`src/rtl/seven_seg_pkg.sv`:
```
// Shared types and widths for the seven-segment scan controller.
// Imported by the scan controller and its dwell counter.
package seven_seg_pkg;

   typedef enum logic [1:0] {
      IDLE,
      BLANK,
      DRIVE
   } state_t;

   localparam int NIB_W = 4;
   localparam int SEG_W = 7;

endpackage

```
`src/rtl/seven_seg_dwell_counter.sv`:
```
// Wrap counter timing how long each digit is driven.
// Flags the final cycle of the dwell period.
module seven_seg_dwell_counter #(
   parameter int p_dwell = 3,
   localparam int CW = (p_dwell > 1) ? $clog2(p_dwell) : 1
) (
   input  logic          clk,
   input  logic          clear,
   input  logic          inc,
   output logic [CW-1:0] cnt,
   output logic          last
);

   localparam logic [CW-1:0] LAST_CNT = CW'(p_dwell - 1);

   // clear wins over inc so every dwell starts from zero
   always_ff @(posedge clk) begin
      if (clear) begin
         cnt <= '0;
      end else if (inc) begin
         cnt <= cnt + 1'b1;
      end
   end

   assign last = (cnt == LAST_CNT);

endmodule

```
`src/rtl/seven_seg_scan_ctrl.sv`:
```
// Time-multiplexed scan of p_ndigits digits through one shared decoder.
// New values are double-buffered and only shown from a frame boundary.
module seven_seg_scan_ctrl
   import seven_seg_pkg::*;
#(
   parameter int p_ndigits = 4,
   parameter int p_dwell   = 3
) (
   input  logic                       clk,
   input  logic                       rst,
   input  logic                       en,
   input  logic                       load_val,
   input  logic [NIB_W*p_ndigits-1:0] load_data,
   output logic [NIB_W-1:0]           dec_in,
   input  logic [SEG_W-1:0]           dec_seg,
   output logic [SEG_W-1:0]           seg,
   output logic [p_ndigits-1:0]       digit_en,
   output logic                       frame_done
);

   localparam int DW = NIB_W * p_ndigits;
   localparam int IW = (p_ndigits > 1) ? $clog2(p_ndigits) : 1;
   localparam int CW = (p_dwell > 1) ? $clog2(p_dwell) : 1;
   localparam logic [IW-1:0] LAST_IDX = IW'(p_ndigits - 1);

   state_t          state;
   logic [DW-1:0]   active;
   logic [DW-1:0]   shadow;
   logic            pend;
   logic [IW-1:0]   idx;
   logic [CW-1:0]   cnt;
   logic            last;
   logic            in_drive;
   logic            final_cyc;
   logic            commit;
   logic            cnt_clr;

   assign in_drive  = (state == DRIVE);
   assign final_cyc = in_drive && last && (idx == LAST_IDX);
   assign commit    = en && ((state == IDLE) || final_cyc);
   assign cnt_clr   = rst || !en || !in_drive || last;

   seven_seg_dwell_counter #(
      .p_dwell (p_dwell)
   ) u_dwell (
      .clk   (clk),
      .clear (cnt_clr),
      .inc   (in_drive),
      .cnt   (cnt),
      .last  (last)
   );

   // scan sequencing plus shadow/active buffering of the display value
   always_ff @(posedge clk) begin
      if (rst) begin
         state  <= IDLE;
         active <= '0;
         shadow <= '0;
         pend   <= 1'b0;
         idx    <= '0;
      end else begin
         if (load_val) begin
            shadow <= load_data;
            pend   <= 1'b1;
         end
         if (commit) begin
            active <= load_val ? load_data : shadow;
            pend   <= 1'b0;
         end
         unique case (state)
            IDLE: begin
               if (en) begin
                  state <= BLANK;
                  idx   <= '0;
               end
            end
            BLANK: begin
               if (!en) begin
                  state <= IDLE;
                  idx   <= '0;
               end else begin
                  state <= DRIVE;
               end
            end
            DRIVE: begin
               if (!en) begin
                  state <= IDLE;
                  idx   <= '0;
               end else if (last) begin
                  state <= BLANK;
                  idx   <= (idx == LAST_IDX) ? '0 : idx + 1'b1;
               end
            end
            default: begin
               state <= IDLE;
               idx   <= '0;
            end
         endcase
      end
   end

   assign dec_in     = (state == IDLE) ? '0
                     : active[int'(idx)*NIB_W +: NIB_W];
   assign seg        = in_drive ? dec_seg : '0;
   assign digit_en   = in_drive ? (p_ndigits'(1) << idx) : '0;
   assign frame_done = final_cyc;

endmodule

```
`config.mk`:
```
export PLATFORM = ihp-sg13g2
export DESIGN_NAME = seven_seg_scan_ctrl
export DESIGN_NICKNAME = d
export VERILOG_FILES = /design/src/rtl/seven_seg_pkg.sv /design/src/rtl/seven_seg_dwell_counter.sv /design/src/rtl/seven_seg_scan_ctrl.sv
export SDC_FILE = /design/constraint.sdc
export NUM_CORES = 1
export LEC_CHECK = 0
export ABC_AREA = 1
export BUFFER_PORTS_ARGS = -buffer_cell sg13g2_buf_2
export CAP_MARGIN = 20
export CORE_MARGIN = 20
export CORE_UTILIZATION = 59
export DETAILED_ROUTE_END_ITERATION = 8
export PLACE_DENSITY = 0.94
export SYNTH_ARGS = -nofsm -noshare
export SYNTH_HDL_FRONTEND = slang
export SYNTH_SLANG_ARGS = --single-unit
```
`constraint.sdc`:
```
create_clock -name clk -period 1.73 [get_ports clk]
set_input_delay 0.346 -clock clk [delete_from_list [all_inputs] [get_ports clk]]
set_output_delay 0.346 -clock clk [all_outputs]
set_load 0.005 [all_outputs]
```
`ihp-sg13g2_excerpts/config.mk`:
```
# Some lines of ihp-sg13g2/config.mk
# The design's config.mk overrides what is set with ?=.
export DONT_USE_CELLS += \
sg13g2_lgcp_1 \
sg13g2_sighold \
sg13g2_slgcp_1 \
sg13g2_dfrbp_2
export CORE_MARGIN ?= 17.5
export PLACE_DENSITY ?= 0.65
export MIN_ROUTING_LAYER    ?= Metal2
export MAX_ROUTING_LAYER    ?= Metal5
```
`ihp-sg13g2_excerpts/tech.lef`:
```
# Some lines of ihp-sg13g2/lef/sg13g2_tech.lef
LAYER Metal2
  TYPE ROUTING ;
  DIRECTION VERTICAL ;
  PITCH 0.48 ;
  WIDTH 0.20 ;
END Metal2
LAYER Metal3
  TYPE ROUTING ;
  DIRECTION HORIZONTAL ;
  PITCH 0.42 ;
  WIDTH 0.20 ;
END Metal3
LAYER Metal4
  TYPE ROUTING ;
  DIRECTION VERTICAL ;
  PITCH 0.48 ;
  WIDTH 0.20 ;
END Metal4
LAYER Metal5
  TYPE ROUTING ;
  DIRECTION HORIZONTAL ;
  PITCH 0.42 ;
  WIDTH 0.20 ;
END Metal5
# Some lines of ihp-sg13g2/lef/sg13g2_stdcell.lef
SITE CoreSite
  CLASS CORE ;
  SIZE 0.48 BY 3.78 ;
END CoreSite
```
`ihp-sg13g2_excerpts/setRC.tcl`:
```
# Some lines of ihp-sg13g2/setRC.tcl
# Resistance in kohm and capacitance in pF, per um of wire. Final timing uses extracted values instead.
set_layer_rc -layer Metal2 -resistance 2.53519E-03 -capacitance 1.69121E-04
set_layer_rc -layer Metal3 -resistance 1.54329E-03 -capacitance 1.82832E-04
set_layer_rc -layer Metal4 -resistance 6.31424E-04 -capacitance 1.66454E-04
set_layer_rc -layer Metal5 -resistance 6.84051E-04 -capacitance 8.57431E-05
set_wire_rc -signal -resistance 2.07259E-03 -capacitance 1.73072E-04
set_wire_rc -clock -resistance 2.48603E-03 -capacitance 1.44812E-04
```
`ihp-sg13g2_excerpts/cells.lib`:
```
/* Parts of the Liberty data used for synthesis and timing (excerpt, values as in the source). It
   holds, for a selection of cell families, the type with the most instances after synthesis (run
   1). Some cells of the worst setup path after synthesis (run 1) are included. Some of that path's
   arcs have their delay table, in full. Everything else is left out. */
/* ihp-sg13g2/lib/sg13g2_stdcell_typ_1p20V_25C.lib */
library (sg13g2_stdcell_typ_1p20V_25C) {
  delay_model : table_lookup;
  capacitive_load_unit (1,pf);
  leakage_power_unit : "1pW";
  time_unit : "1ns";
  voltage_unit : "1V";
  nom_temperature : 25;
  nom_voltage : 1.2;
  operating_conditions (sg13g2_stdcell_typ_1p20V_25C) {
    process : 1;
    temperature : 25;
    voltage : 1.2;
  }
  lu_table_template (TIMING_DELAY_7x7ds1) {
    variable_1 : input_net_transition;
    variable_2 : total_output_net_capacitance;
  }
  cell (sg13g2_dfrbpq_1) {
    area : 48.9888;
    cell_leakage_power : 510.516;
    pin (Q) {
      direction : "output";
      function : "IQ";
      max_capacitance : 0.3;
    }
    pin (CLK) {
      direction : "input";
      capacitance : 0.00276968;
    }
    pin (D) {
      direction : "input";
      capacitance : 0.00141962;
    }
    pin (RESET_B) {
      direction : "input";
      capacitance : 0.00508666;
    }
    ff (IQ,IQN) {
      clear : "RESET_B'";
      clocked_on : "CLK";
      next_state : "D";
    }
  }
  cell (sg13g2_nand2_1) {
    area : 7.2576;
    cell_leakage_power : 81.2456;
    pin (Y) {
      direction : "output";
      function : "!(A*B)";
      max_capacitance : 0.3;
    }
    pin (A) {
      direction : "input";
      capacitance : 0.00288593;
    }
    pin (B) {
      direction : "input";
      capacitance : 0.00297812;
    }
  }
  cell (sg13g2_nand2b_1) {
    area : 9.072;
    pin (Y) {
      direction : "output";
      function : "!(!A_N*B)";
      max_capacitance : 0.3;
      timing () {
        related_pin : "B";
        timing_sense : negative_unate;
        timing_type : combinational;
        cell_fall (TIMING_DELAY_7x7ds1) {
          index_1 ("0.0186, 0.0966, 0.174, 0.3294, 0.6408, 1.263, 2.5074");
          index_2 ("0.001, 0.0234, 0.039, 0.0648, 0.108, 0.18, 0.3");
          values ( \
            "0.0378554, 0.132506, 0.196462, 0.302053, 0.478916, 0.773413, 1.26427", \
            "0.0611691, 0.167966, 0.232847, 0.338875, 0.515902, 0.81089, 1.30158", \
            "0.0754259, 0.198831, 0.266945, 0.37446, 0.551809, 0.846785, 1.33795", \
            "0.0940075, 0.24977, 0.326231, 0.441276, 0.622631, 0.918241, 1.40941", \
            "0.118875, 0.329258, 0.423382, 0.556032, 0.754215, 1.0608, 1.55492", \
            "0.15409, 0.447406, 0.570418, 0.737968, 0.97323, 1.31611, 1.83709", \
            "0.205912, 0.609021, 0.783527, 1.00924, 1.31097, 1.72908, 2.32408" \
          );
        }
      }
    }
    pin (A_N) {
      direction : "input";
      capacitance : 0.00224218;
    }
    pin (B) {
      direction : "input";
      capacitance : 0.00302537;
    }
  }
  cell (sg13g2_nor2_1) {
    area : 7.2576;
    cell_leakage_power : 82.9235;
    pin (Y) {
      direction : "output";
      function : "!(A+B)";
      max_capacitance : 0.3;
    }
    pin (A) {
      direction : "input";
      capacitance : 0.00304068;
    }
    pin (B) {
      direction : "input";
      capacitance : 0.00291906;
    }
  }
  cell (sg13g2_nor2b_2) {
    area : 12.7008;
    pin (Y) {
      direction : "output";
      function : "!(A+!B_N)";
      max_capacitance : 0.6;
      timing () {
        related_pin : "A";
        timing_sense : negative_unate;
        timing_type : combinational;
        cell_fall (TIMING_DELAY_7x7ds1) {
          index_1 ("0.0186, 0.0966, 0.174, 0.3294, 0.6408, 1.263, 2.5074");
          index_2 ("0.001, 0.0468, 0.078, 0.1296, 0.216, 0.36, 0.6");
          values ( \
            "0.0200522, 0.0762119, 0.112291, 0.171912, 0.271965, 0.438044, 0.715133", \
            "0.0392955, 0.122412, 0.161426, 0.222074, 0.321781, 0.488043, 0.765435", \
            "0.0494213, 0.157155, 0.202748, 0.268606, 0.370846, 0.537196, 0.814311", \
            "0.06187, 0.209249, 0.267419, 0.347226, 0.46118, 0.633665, 0.911071", \
            "0.0779327, 0.285803, 0.365152, 0.469308, 0.611523, 0.81034, 1.10478", \
            "0.0969394, 0.391791, 0.504998, 0.648573, 0.839886, 1.09313, 1.44283", \
            "0.116019, 0.526807, 0.692118, 0.90115, 1.1668, 1.51546, 1.96978" \
          );
        }
      }
    }
    pin (A) {
      direction : "input";
      capacitance : 0.00567165;
    }
    pin (B_N) {
      direction : "input";
      capacitance : 0.00268047;
    }
  }
}
```
== After elaboration in Yosys (flattened, before gate mapping) ==
Index checks and enable logic that the tools add are counted.
Word-level totals
  output and inout port bits: 16
  logic and storage cells: 43
  input port bits: 27
  register bits after elaboration: 38
Operators by class
  mux-type cells: 15
  reduce and logical (&&, ||, !) cells: 12
  shift operators: 2
  add/subtract/negate cells: 2
  equality and inequality tests: 7
Operators with widths (count)
  2-bit 2-to-1 mux: 9
  16-bit 2-to-1 mux: 1
  16-bit by 5-bit indexed part select with 4-bit output: 1
  2-bit case mux with 3 select lines: 2
  4-bit 2-to-1 mux: 2
  7-bit 2-to-1 mux: 1
  2-bit == test (second input constant): 3
  2-bit by 1-bit adder with 2-bit output (second input constant): 2
  1-bit logical OR: 4
  2-bit inequality test (second input constant): 2
  1-bit by 2-bit << shifter with 4-bit output (first input constant): 1
  1-bit logical AND: 3
  3-bit inequality test (second input constant): 1
  3-bit AND reduction: 1
  2-bit by 1-bit == test with 1-bit output (second input constant): 1
  1-bit zero test: 2
  2-bit zero test: 1
  2-bit AND reduction: 1

== Longest topological paths before layout ==
Gate-level depths: netlist (run 1).
  depth in word-level cells: 5
  gate-level depth with buffers: 9
  gate-level depth less buffers: 8

== Hierarchy ==
From an unflattened synthesis (run 1), not the netlist that was laid out.
Unflattened totals
  cells, all modules: 242
  area, all modules: 3619.7 um^2
By module, submodules not included
  seven_seg_scan_ctrl: times used 1, cells an instance 229, area each 3425.6 um^2
  seven_seg_dwell_counter: times used 1, cells an instance 13, area each 194.1 um^2

== Worst setup path before layout (run 1) ==
Ideal clock, no wire load.
  path kind: input -> register
  from: input load_val
  to: register active[14]
  setup slack: 0.722 ns
  data required time: 1.612 ns
  stages on the path: 7
  arrival time: 0.890 ns
  library setup time: 0.118 ns
  cells stage by stage: buf_1 -> buf_1 -> nand2b_1 -> o21ai_1 -> nand3_1 -> nand2_1 -> nor2b_2
Between the ends
  cells in the longest elaborated chain, start to end: 1
Ends and longest elaborated chain
  start: declaration: RTL line seven_seg_scan_ctrl.sv:12  | input logic load_val,
  16-bit 2-to-1 mux
  end signal: assignment: RTL line seven_seg_scan_ctrl.sv:67  | active <= load_val ? load_data : shadow;
  end: declaration: RTL line seven_seg_scan_ctrl.sv:27  | logic [DW-1:0] active;
Every way passes these cells.
A chain may end at the register's enable or synchronous reset.

== Final worst setup path (run 1) ==
  from: register idx[0]
  to: output dec_in[0]
Between the ends
  cells in the longest elaborated chain, start to end: 2
Ends and longest elaborated chain
  start: declaration: RTL line seven_seg_scan_ctrl.sv:30  | logic [IW-1:0] idx;
  start signal: assignment: RTL line seven_seg_scan_ctrl.sv:91  | idx <= (idx == LAST_IDX) ? '0 : idx + 1'b1;
  16-bit by 5-bit indexed part select with 4-bit output: RTL line seven_seg_scan_ctrl.sv:103  | : active[int'(idx)*NIB_W +: NIB_W];
  4-bit 2-to-1 mux: RTL line seven_seg_scan_ctrl.sv:102  | assign dec_in = (state == IDLE) ? '0
  end: declaration: RTL line seven_seg_scan_ctrl.sv:14  | output logic [NIB_W-1:0] dec_in,
Every way passes these cells.

== Use of the excerpt's cells after synthesis (run 1) ==
Cells by type
  dfrbpq_1: count 38, total area 1861.6 um^2
  nor2_1: count 30, total area 217.7 um^2
  nand2_1: count 25, total area 181.4 um^2
  nand2b_1: count 22, total area 199.6 um^2
  nor2b_2: count 10, total area 127.0 um^2
  other types (17): count 110, total area 1027.0 um^2
  all cells: count 235, total area 3614.3 um^2

== Worst setup path after synthesis (run 1), arc by arc ==
Ideal clock, no wire load.
Launch
  path kind: input -> register
  input arrival: 0.3460 ns
Arcs
  buf_1: arc A->X, edge in and out rise->rise, slew at the input 0.0000 ns, load 0.0132 pF, arc delay 0.0773 ns, output arrival 0.4233 ns
  buf_1: arc A->X, edge in and out rise->rise, slew at the input 0.0626 ns, load 0.0314 pF, arc delay 0.1569 ns, output arrival 0.5803 ns
  nand2b_1: arc B->Y, edge in and out rise->fall, slew at the input 0.1362 ns, load 0.0031 pF, arc delay 0.0794 ns, output arrival 0.6596 ns
  o21ai_1: arc B1->Y, edge in and out fall->rise, slew at the input 0.0458 ns, load 0.0061 pF, arc delay 0.0537 ns, output arrival 0.7134 ns
  nand3_1: arc C->Y, edge in and out rise->fall, slew at the input 0.1072 ns, load 0.0028 pF, arc delay 0.0969 ns, output arrival 0.8103 ns
  nand2_1: arc A->Y, edge in and out fall->rise, slew at the input 0.0624 ns, load 0.0058 pF, arc delay 0.0510 ns, output arrival 0.8612 ns
  nor2b_2: arc A->Y, edge in and out rise->fall, slew at the input 0.0516 ns, load 0.0014 pF, arc delay 0.0288 ns, output arrival 0.8901 ns
At the end point
  arrival time: 0.8901 ns
  data required time: 1.6121 ns
  setup slack: 0.7220 ns

==> summary.md, run 1 <==
| Metric | Value |
|---|---|
| Area grow syn2layout | 22.0% |
| Via count | 1,705 |
| Starting Density | 64.7% |
| Power Internal | 1.55 mW |
| Slew HR | 89.9% |
| Die Y | 118 um |
| Port Buffers | 42 |
| Min-Delay Path Class | input pin to flip-flop |
| # clock sinks | 38 |
| Vias in the first global route | 1,757 |
| H-Tree Depth | 3 |
| First-pass GRT wire length | 10,800 um |
| VDD IR-drop max | 7.67 mV |
| Worst Setup SP | idx[0] |
| CTS tree | done |
| Crit path to | dec_in[0] |
| Max-fanout violation count | 0 |
| Cts hold-fix bufs | 0 |
| Critical Path Start Type | flip-flop |
| Setup crit end kind | primary output |
| Num tapcells | 0 |
| Fmax | 0.708 GHz |
| WP data arrival | 1.07 ns |
| Worst-Skew Late Latency | 0.22 ns |
| Cell leakage power | 100 nW |
| RSZ-0062 raised after global routing | no |
| CP Max Fanout | 7 |
| Avg Vias per Cell | 5.20 |
| Required @ worst endpoint | 1.38 ns |
| Power Dens Cells | 424 nW/um^2 |
| Area post-placement | 4270 um^2 |
| CTS resizes | 0 |
| Antenna violations before repair | 0 |
| Final Cell Area | 4410 um^2 |
| Final setup skew | 0.00325 ns |
| Commonest non-fill, non-tap cell in the layout | buf_2 |
| Final wirelength | 6780 um |
| Clock Pin Slew Worst Setup and Hold Paths | 0.04 ns |
| Post-route minimum period | 1.41 ns |
| Ranking of synthesized cells by area | dfrbpq_1, nor2_1, nand2b_1, nand3_1, nand2_1 |
| Antenna diodes | 0 |
| Final net count | 355 |
| Synth top area share | 51.5% |
| Avg Cell Area, Syn | 15.4 um^2 |
| Gate Count Post-Synth | 235 |
| Share of cells above drive strength 1 | 23.8% |
| Status | completed |
| Sum Neg Setup Slack | 0 ns |
| Worst reg2reg setup slack | 0.52 ns |
| I/O pin count | 43 |
| Reg-to-reg critical path endpoint | active[15] |
| CP Class | flip-flop to primary output |
| Top cell type by total area after synthesis | dfrbpq_1 |
| Worst-path cell chain | inv_1 -> nand2_1 -> o21ai_1 -> a221oi_1 -> nor2_1 -> buf_2 |
| Final hold vios | 0 |
| Worst-margin pin slew | 0.252 ns |
| Hold Path Stages | 2 |
| Setup Buffers After CTS | 0 |
| Crit path largest cell delay | 0.22 ns |
| Core region area | 5580 um^2 |
| Largest net degree at the start of global routing | 9 |
| Num CTS Buffers | 9 |
| Sw frac | 16.8% |
| DP HPWL | 5640 um |
| Final slew viol count | 0 |
| Worst path slowest cell | dfrbpq_1 |
| DR pass1 iterations | 4 |
| Synth unique cells | 22 |
| Remaining Overflow, GRT | 0 |
| Drt drc | 0 |
| Clk pwr share | 20.5% |
| #FFs+latches synth | 38 |
| Final setup vio count | 0 |
| DR WL/cell | 20.7 um |
| Root buffer cell | buf_4 |
| Initial DRC Count | 93 |
| All-Layer GR Usage | 7.07% |
| Die ar. | 14,000 um^2 |
| Synth warn | 1 |
| Max Root-Sink Buffers | 2 |
| Final Cycle Share | 81.7% |
| Max Cap Viol | 0 |
| Number of routed nets with antenna violations | 0 |
| Reg2Reg Depth | 8 |
| Commonest cells after routing, fill and taps aside | buf_2, dfrbpq_1, tiehi, nor2_1, nand2_1 |
| Reg2reg start | state[1] |
| Site Rows | 19 |
| GP Congestion | 0.564 |
| P_sw | 0.315 mW |
| Post-Syn Area | 3610 um^2 |
| Floorplan die width | 118 um |
| Combinational share of power | 11.3% |
| Seq pwr share | 68.1% |
| Register area share after synthesis | 51.5% |
state kept, by name, summed over array words and instances, names as in the netlist:
signal,flops
idx,2
u_dwell.cnt,2
active,16
state,2
shadow,16
final cells by class:
cell class | count | area (um^2)
flip-flops and latches | 38 | 1860
multi-input cells | 171 | 1570
fillers | 243 | 1180
repair buffers | 57 | 492
tie cells | 38 | 276
clock buffers | 9 | 131
inverters | 13 | 72.6
clock inverters | 2 | 10.9
power by group through the flow:
| stage | registers (mW) | clock network (mW) | logic [mW] |
|---|---|---|---|
| finish | 1.27 | 0.384 | 0.211 |
| detailed placement | 1.29 | 0 | 0.207 |
| global route | 1.28 | 0.426 | 0.233 |
| global placement | 1.28 | 0 | 0.200 |
| floorplan | 1.28 | 0 | 0.156 |
| CTS | 1.27 | 0.393 | 0.209 |
cell usage after synthesis:
master / count
tiehi: 1
nand2b_1: 22
nand2_1: 25
nand2_2: 8
buf_2: 2
a221oi_1: 4
a21oi_1: 1
nand2b_2: 6
nand3_1: 22
nor2_2: 1
inv_1: 12
nor2b_2: 10
nor2_1: 30
o21ai_1: 20
buf_1: 9
dfrbpq_1: 38
inv_2: 1
nor3_1: 2
buf_8: 1
xnor2_1: 1
nor2b_1: 18
nor4_1: 1
metal layers:
metal   wire length (um)  up-vias  global-route usage, %
Metal5                 0        -                      0
Metal3              3090       51                   11.5
Metal4               217        0                      0
Metal1                 -      930                      -
Metal2              3470      724                   17.6
how the worst min path moves through the flow:
stage	slack, ns	endpoint	startpoint
floorplan	0.27	state[0]	state[0]
global placement	0.28	state[0]	state[0]
detailed placement	0.29	state[0]	state[0]
CTS	0.29	state[1]	rst
global route	0.28	state[1]	rst
finish	0.29	state[1]	rst
cell families (layout without fill, tap and decap cells):
| family | count (synthesis) | in the layout | synth area share (%) |
|---|---|---|---|
| DFF | 38 | 38 | 51.5 |
| xor gates and xnor gates | 1 | 1 | 0.402 |
| AOI/OAI and AO/OA | 25 | 25 | 6.88 |
| buffers and inverters | 25 | 81 | 4.97 |
| other | 1 | 38 | 0.201 |
| and+or+nand+nor | 145 | 145 | 36.0 |
critical path: cells and delay by family, from the launching register on:
family          cells  cell delay [ns]
buf+inv             2             0.19
compound gates      2             0.20
flops               1             0.22
simple gates        2             0.23
stage by stage:
step	setup WS, ns	hold slack, ns	util, %	cells	total power, mW
6_report	0.317	0.293	78.9	328	1.87
3_5_place_dp	0.489	0.289	76.4	317	1.49
5_1_grt	0.225	0.280	78.9	328	1.93
3_3_place_gp	0.536	0.278	76.4	317	1.48
2_1_floorplan	0.722	0.268	-	272	1.43
4_1_cts	0.312	0.287	78.9	328	1.88
Note: power is estimated with default switching activity, not from simulation.
==> inputs of run 2 (changes only) <==
- CORE_UTILIZATION: 59 -> 55
- PLACE_DENSITY: 0.94 -> 0.89
- clock period: 1.73 -> 1.45 ns (I/O delays scaled with it)
==> run 2 against run 1 <==
Net effect:
- die area is 4.8% higher
- final cell count rose by 0.91%
- global-route usage is 0.59 points lower
- core utilization is 6.2 points lower
- sequential share of layout area down 0.22 points
- combinational power grew 19%
- sequential cell count is the same
- register-to-register slack got worse by 0.21 ns
==> summary.md, run 2 (synthesized netlist as in run 1, its figures left out) <==
| Metric | Value |
|---|---|
| First-pass GRT wire length | 10,400 um |
| Slew HR | 91.5% |
| CP Class | flip-flop to primary output |
| Clock Pin Slew Worst Setup and Hold Paths | 0.04 ns |
| Status | completed |
| Vias in the first global route | 1,793 |
| Die Y | 121 um |
| Max-fanout violation count | 0 |
| Area grow syn2layout | 22.6% |
| DR WL/cell | 19.4 um |
| Reg-to-reg critical path endpoint | active[0] |
| Number of routed nets with antenna violations | 0 |
| Fmax | 0.778 GHz |
| WP data arrival | 0.99 ns |
| Worst-Skew Late Latency | 0.22 ns |
| Core region area | 6100 um^2 |
| Final slew viol count | 0 |
| Worst Hold End | state[1] |
| Power Dens Cells | 502 nW/um^2 |
| Clk pwr share | 20.6% |
| Site Rows | 20 |
| VDD IR-drop max | 7.10 mV |
| Cts hold-fix bufs | 0 |
| Sum Neg Setup Slack | 0 ns |
| I/O pin count | 43 |
| Antenna violations before repair | 0 |
| Num tapcells | 0 |
| Combinational share of power | 11.3% |
| Final setup skew | 0.00304 ns |
| Initial DRC Count | 67 |
| Biggest regs | active: 16 flops, shadow: 16 flops |
| Max Cap Viol | 0 |
| H-Tree Depth | 3 |
| P_sw | 0.371 mW |
| Min-Delay Path Class | input pin to flip-flop |
| Starting Density | 59.3% |
| CTS resizes | 0 |
| Avg Vias per Cell | 5.18 |
| Sw frac | 16.7% |
| Remaining Overflow, GRT | 0 |
| All-Layer GR Usage | 6.48% |
| DP HPWL | 5230 um |
| CP Max Fanout | 7 |
| Max Root-Sink Buffers | 2 |
| Setup Buffers After CTS | 0 |
| Final setup vio count | 0 |
| Seq pwr share | 68.2% |
| Die ar. | 14,700 um^2 |
| Final wirelength | 6430 um |
| RSZ-0062 raised after global routing | no |
| Required @ worst endpoint | 1.16 ns |
| Cell leakage power | 125 nW |
| # clock sinks | 38 |
| Commonest cells after routing, fill and taps aside | buf_2, dfrbpq_1, tiehi, nor2_1, nand2_1 |
| Antenna diodes | 0 |
| Reg2Reg Depth | 8 |
| Num CTS Buffers | 9 |
| Commonest non-fill, non-tap cell in the layout | buf_2 |
| Final net count | 358 |
| Via count | 1,716 |
| GP Congestion | 0.493 |
| Port Buffers | 42 |
| Drt drc | 0 |
| Share of cells above drive strength 1 | 23.6% |
| Largest net degree at the start of global routing | 9 |
| Worst-margin pin slew | 0.212 ns |
| Final Cycle Share | 88.6% |
| Floorplan die width | 121 um |
| Reg2reg start | idx[0] |
| Tot Pwr | 2.23 mW |
| Hold Path Stages | 2 |
| Critical Path Start Type | flip-flop |
| Post-route minimum period | 1.28 ns |
| CTS tree | done |
| Setup crit end kind | primary output |
| Final hold vios | 0 |
| Worst reg2reg setup slack | 0.31 ns |
| Power Internal | 1.86 mW |
| DR pass1 iterations | 4 |
| Root buffer cell | buf_4 |
| Hold path startpoint | rst |
-- run 2: metrics by stage --
stage | area [um^2] | setup WS, ns | std cells | hold WS [ns] | utilization [%]
floorplan | 3880 | 0.485 | 272 | 0.268 | -
global placement | 4290 | 0.382 | 320 | 0.281 | 70.3
detailed placement | 4290 | 0.355 | 320 | 0.285 | 70.3
CTS | 4430 | 0.115 | 331 | 0.215 | 72.6
global route | 4430 | 0.0386 | 331 | 0.220 | 72.7
finish | 4430 | 0.165 | 331 | 0.230 | 72.7
-- run 2: critical path, cell delays in order, from the launching register on --
cell	delay [ns]
dfrbpq_1	0.23
inv_1	0.11
nand2_2	0.10
o21ai_1	0.11
a221oi_1	0.06
nor2_1	0.08
buf_2	0.09
-- run 2: routing by layer --
metal / share of wire [%] / wire length [um] / global-route usage, % / vias up
Metal1: - / - / - / 932
Metal2: 48 / 3110 / 15.3 / 741
Metal3: 48 / 3070 / 11.0 / 43
Metal4: 3.9 / 252 / 0.132 / 0
Metal5: 0 / 0 / 0 / -
-- run 2: worst max-delay path by stage --
| stage | startpoint | cells after the start | to | slack [ns] |
|---|---|---|---|---|
| after floorplan | idx[0] | 8 | active[7] | 0.49 |
| after global placement | idx[0] | 6 | dec_in[2] | 0.38 |
| after detailed placement | idx[0] | 8 | active[1] | 0.35 |
| after CTS | idx[0] | 6 | dec_in[2] | 0.12 |
| after global routing | idx[0] | 6 | dec_in[1] | 0.04 |
| final | idx[0] | 6 | dec_in[2] | 0.17 |
-- run 2: final cells by class --
cell class / instances / area [um^2]
fillers: 300 / 1660
clock buffers: 9 / 131
multi-input cells: 171 / 1570
tie cells: 38 / 276
repair buffers: 60 / 512
clock inverters: 2 / 10.9
flip-flops and latches: 38 / 1860
inverters: 13 / 72.6
-- run 2: power by group through the flow --
stage	registers (mW)	clock network (mW)	logic (mW)
2_1_floorplan	1.53	0	0.186
3_3_place_gp	1.53	0	0.240
3_5_place_dp	1.53	0	0.247
4_1_cts	1.52	0.472	0.249
5_1_grt	1.52	0.510	0.278
6_report	1.52	0.458	0.251
==> inputs of run 3 (changes only) <==
- CORE_UTILIZATION: 55 -> 49
- PLACE_DENSITY: 0.89 -> 0.81
==> run 3 against run 2 <==
Net effect:
- die area is 8.1% higher
- cell area unchanged
- count of clock-buffer cells in the layout did not move
- setup slack worse by 0.043 ns
- core utilization is 10 points lower
- wire length up 0.70%
==> summary.md, run 3 (synthesized netlist as in run 1, its figures left out) <==
| Metric | Value |
|---|---|
| Setup crit end kind | primary output |
| Max Root-Sink Buffers | 2 |
| Power Internal | 1.85 mW |
| DP HPWL | 5270 um |
| Critical Path Start Type | flip-flop |
| Seq pwr share | 68.0% |
| Metal2 GRT Util | 14.6% |
| Final hold vios | 0 |
| Num tapcells | 0 |
| Sum Neg Setup Slack | 0 ns |
| Final setup vio count | 0 |
| Core region area | 7110 um^2 |
| RSZ-0062 raised after global routing | no |
| Drt drc | 0 |
| Port Buffers | 42 |
| Max-fanout violation count | 0 |
| # placed instances | 320 |
| Clock Pin Slew Worst Setup and Hold Paths | 0.04 ns |
| Die Y | 126 um |
| Final wirelength | 6480 um |
| Required @ worst endpoint | 1.16 ns |
| Number of routed nets with antenna violations | 0 |
| Worst-Skew Late Latency | 0.22 ns |
| Commonest non-fill, non-tap cell in the layout | buf_2 |
| Antenna diodes | 0 |
| Power Dens Cells | 504 nW/um^2 |
| Commonest cells after routing, fill and taps aside | buf_2, dfrbpq_1, tiehi, nor2_1, nand2_1 |
| H-Tree Depth | 3 |
| CTS resizes | 0 |
| Starting Density | 50.9% |
| Final setup skew | 0.00430 ns |
| Die ar. | 15,800 um^2 |
| Largest net degree at the start of global routing | 9 |
| Floorplan die width | 126 um |
| Metal4 global-route usage | 0% |
| Clk pwr share | 20.8% |
| Antenna violations before repair | 0 |
| Setup Buffers After CTS | 0 |
| Final Cycle Share | 91.5% |
| Cell leakage power | 186 nW |
| VDD IR-drop max | 3.28 mV |
| Biggest regs | active: 16 flops, shadow: 16 flops |
| Initial DRC Count | 99 |
| Final slew viol count | 0 |
| CP Max Fanout | 7 |
| Min-Delay Path Class | input pin to flip-flop |
| Area grow syn2layout | 22.6% |
| Setup WS pre-CTS | 0.293 ns |
| Cts hold-fix bufs | 0 |
| Final net count | 358 |
| Worst-margin pin slew | 0.255 ns |
| DR WL/cell | 19.6 um |
| Share of cells above drive strength 1 | 23.6% |
| Avg Vias per Cell | 5.02 |
| P_sw | 0.377 mW |
| DR pass1 iterations | 4 |
| Slew HR | 89.8% |
| Fillers | 393 |
| Max Cap Viol | 0 |
| All-Layer GR Usage | 5.88% |
| Fmax | 0.753 GHz |
| Metal3 usage | 9.53% |
| Via count | 1,660 |
| Core Util, Final | 62.4% |
| CP Class | flip-flop to primary output |
| Worst-path cell chain | inv_1 -> nand2_2 -> o21ai_1 -> a221oi_1 -> nor2_1 -> buf_2 |
| Num CTS Buffers | 9 |
| Root buffer cell | buf_4 |
| Vias in the first global route | 1,760 |
| Final Non-Filler Cells | 331 |
| CTS tree | done |
| First-pass GRT wire length | 10,300 um |
| Grt peak-use layer | Metal2 |
| GP Congestion | 0.557 |
| Worst path slowest cell | dfrbpq_1 |
| Smallest hold slack | 0.232 ns |
| Combinational share of power | 11.2% |
| Remaining Overflow, GRT | 0 |
| Status | completed |
| # clock sinks | 38 |
| WP data arrival | 1.04 ns |
| Site Rows | 22 |
| Sw frac | 16.9% |
| Crit path largest cell delay | 0.22 ns |
| Final WS setup | 0.123 ns |
| Post-route minimum period | 1.33 ns |
| I/O pin count | 43 |
[run 3: stage by stage]
stage	instance area [um^2]	total power [mW]
4_1_cts	4430	2.24
5_1_grt	4430	2.31
3_5_place_dp	4290	1.78
3_3_place_gp	4290	1.77
2_1_floorplan	3880	1.71
6_report	4430	2.23
[run 3: worst paths after layout]
kind	start	endpoint	slack, ns	depth (start not counted)
min	rst	state[1]	0.23	2
min reg2reg	state[0]	state[0]	0.29	1
max reg2reg	idx[0]	active[9]	0.27	9
max	idx[0]	dec_in[1]	0.12	6
[run 3: final cells by class]
cell class / instances / area, um^2 / share of cell area [%]
tie cells: 38 / 276 / 6.22
inverters: 13 / 72.6 / 1.64
clock buffers: 9 / 131 / 2.95
multi-input cells: 171 / 1570 / 35.4
clock inverters: 2 / 10.9 / 0.246
repair buffers: 60 / 512 / 11.5
flip-flops and latches: 38 / 1860 / 42.0
[run 3: power by group through the flow]
stage | clock [mW] | combinational, mW | sequential (mW)
6_report | 0.464 | 0.250 | 1.52
5_1_grt | 0.510 | 0.278 | 1.52
4_1_cts | 0.475 | 0.250 | 1.52
3_5_place_dp | 0 | 0.248 | 1.53
3_3_place_gp | 0 | 0.242 | 1.53
2_1_floorplan | 0 | 0.186 | 1.53
[run 3: per-layer routing]
metal | share of wire (%) | wire length, um
Metal2 | 51 | 3320
Metal3 | 47 | 3040
Metal4 | 1.8 | 118
Metal5 | 0 | 0
[run 3: worst max-delay path: cells and delay by family, from the launching register on]
kind,cells,cell delay [ns]
flops,1,0.22
simple gates,2,0.19
buf+inv,2,0.19
compound gates,2,0.21
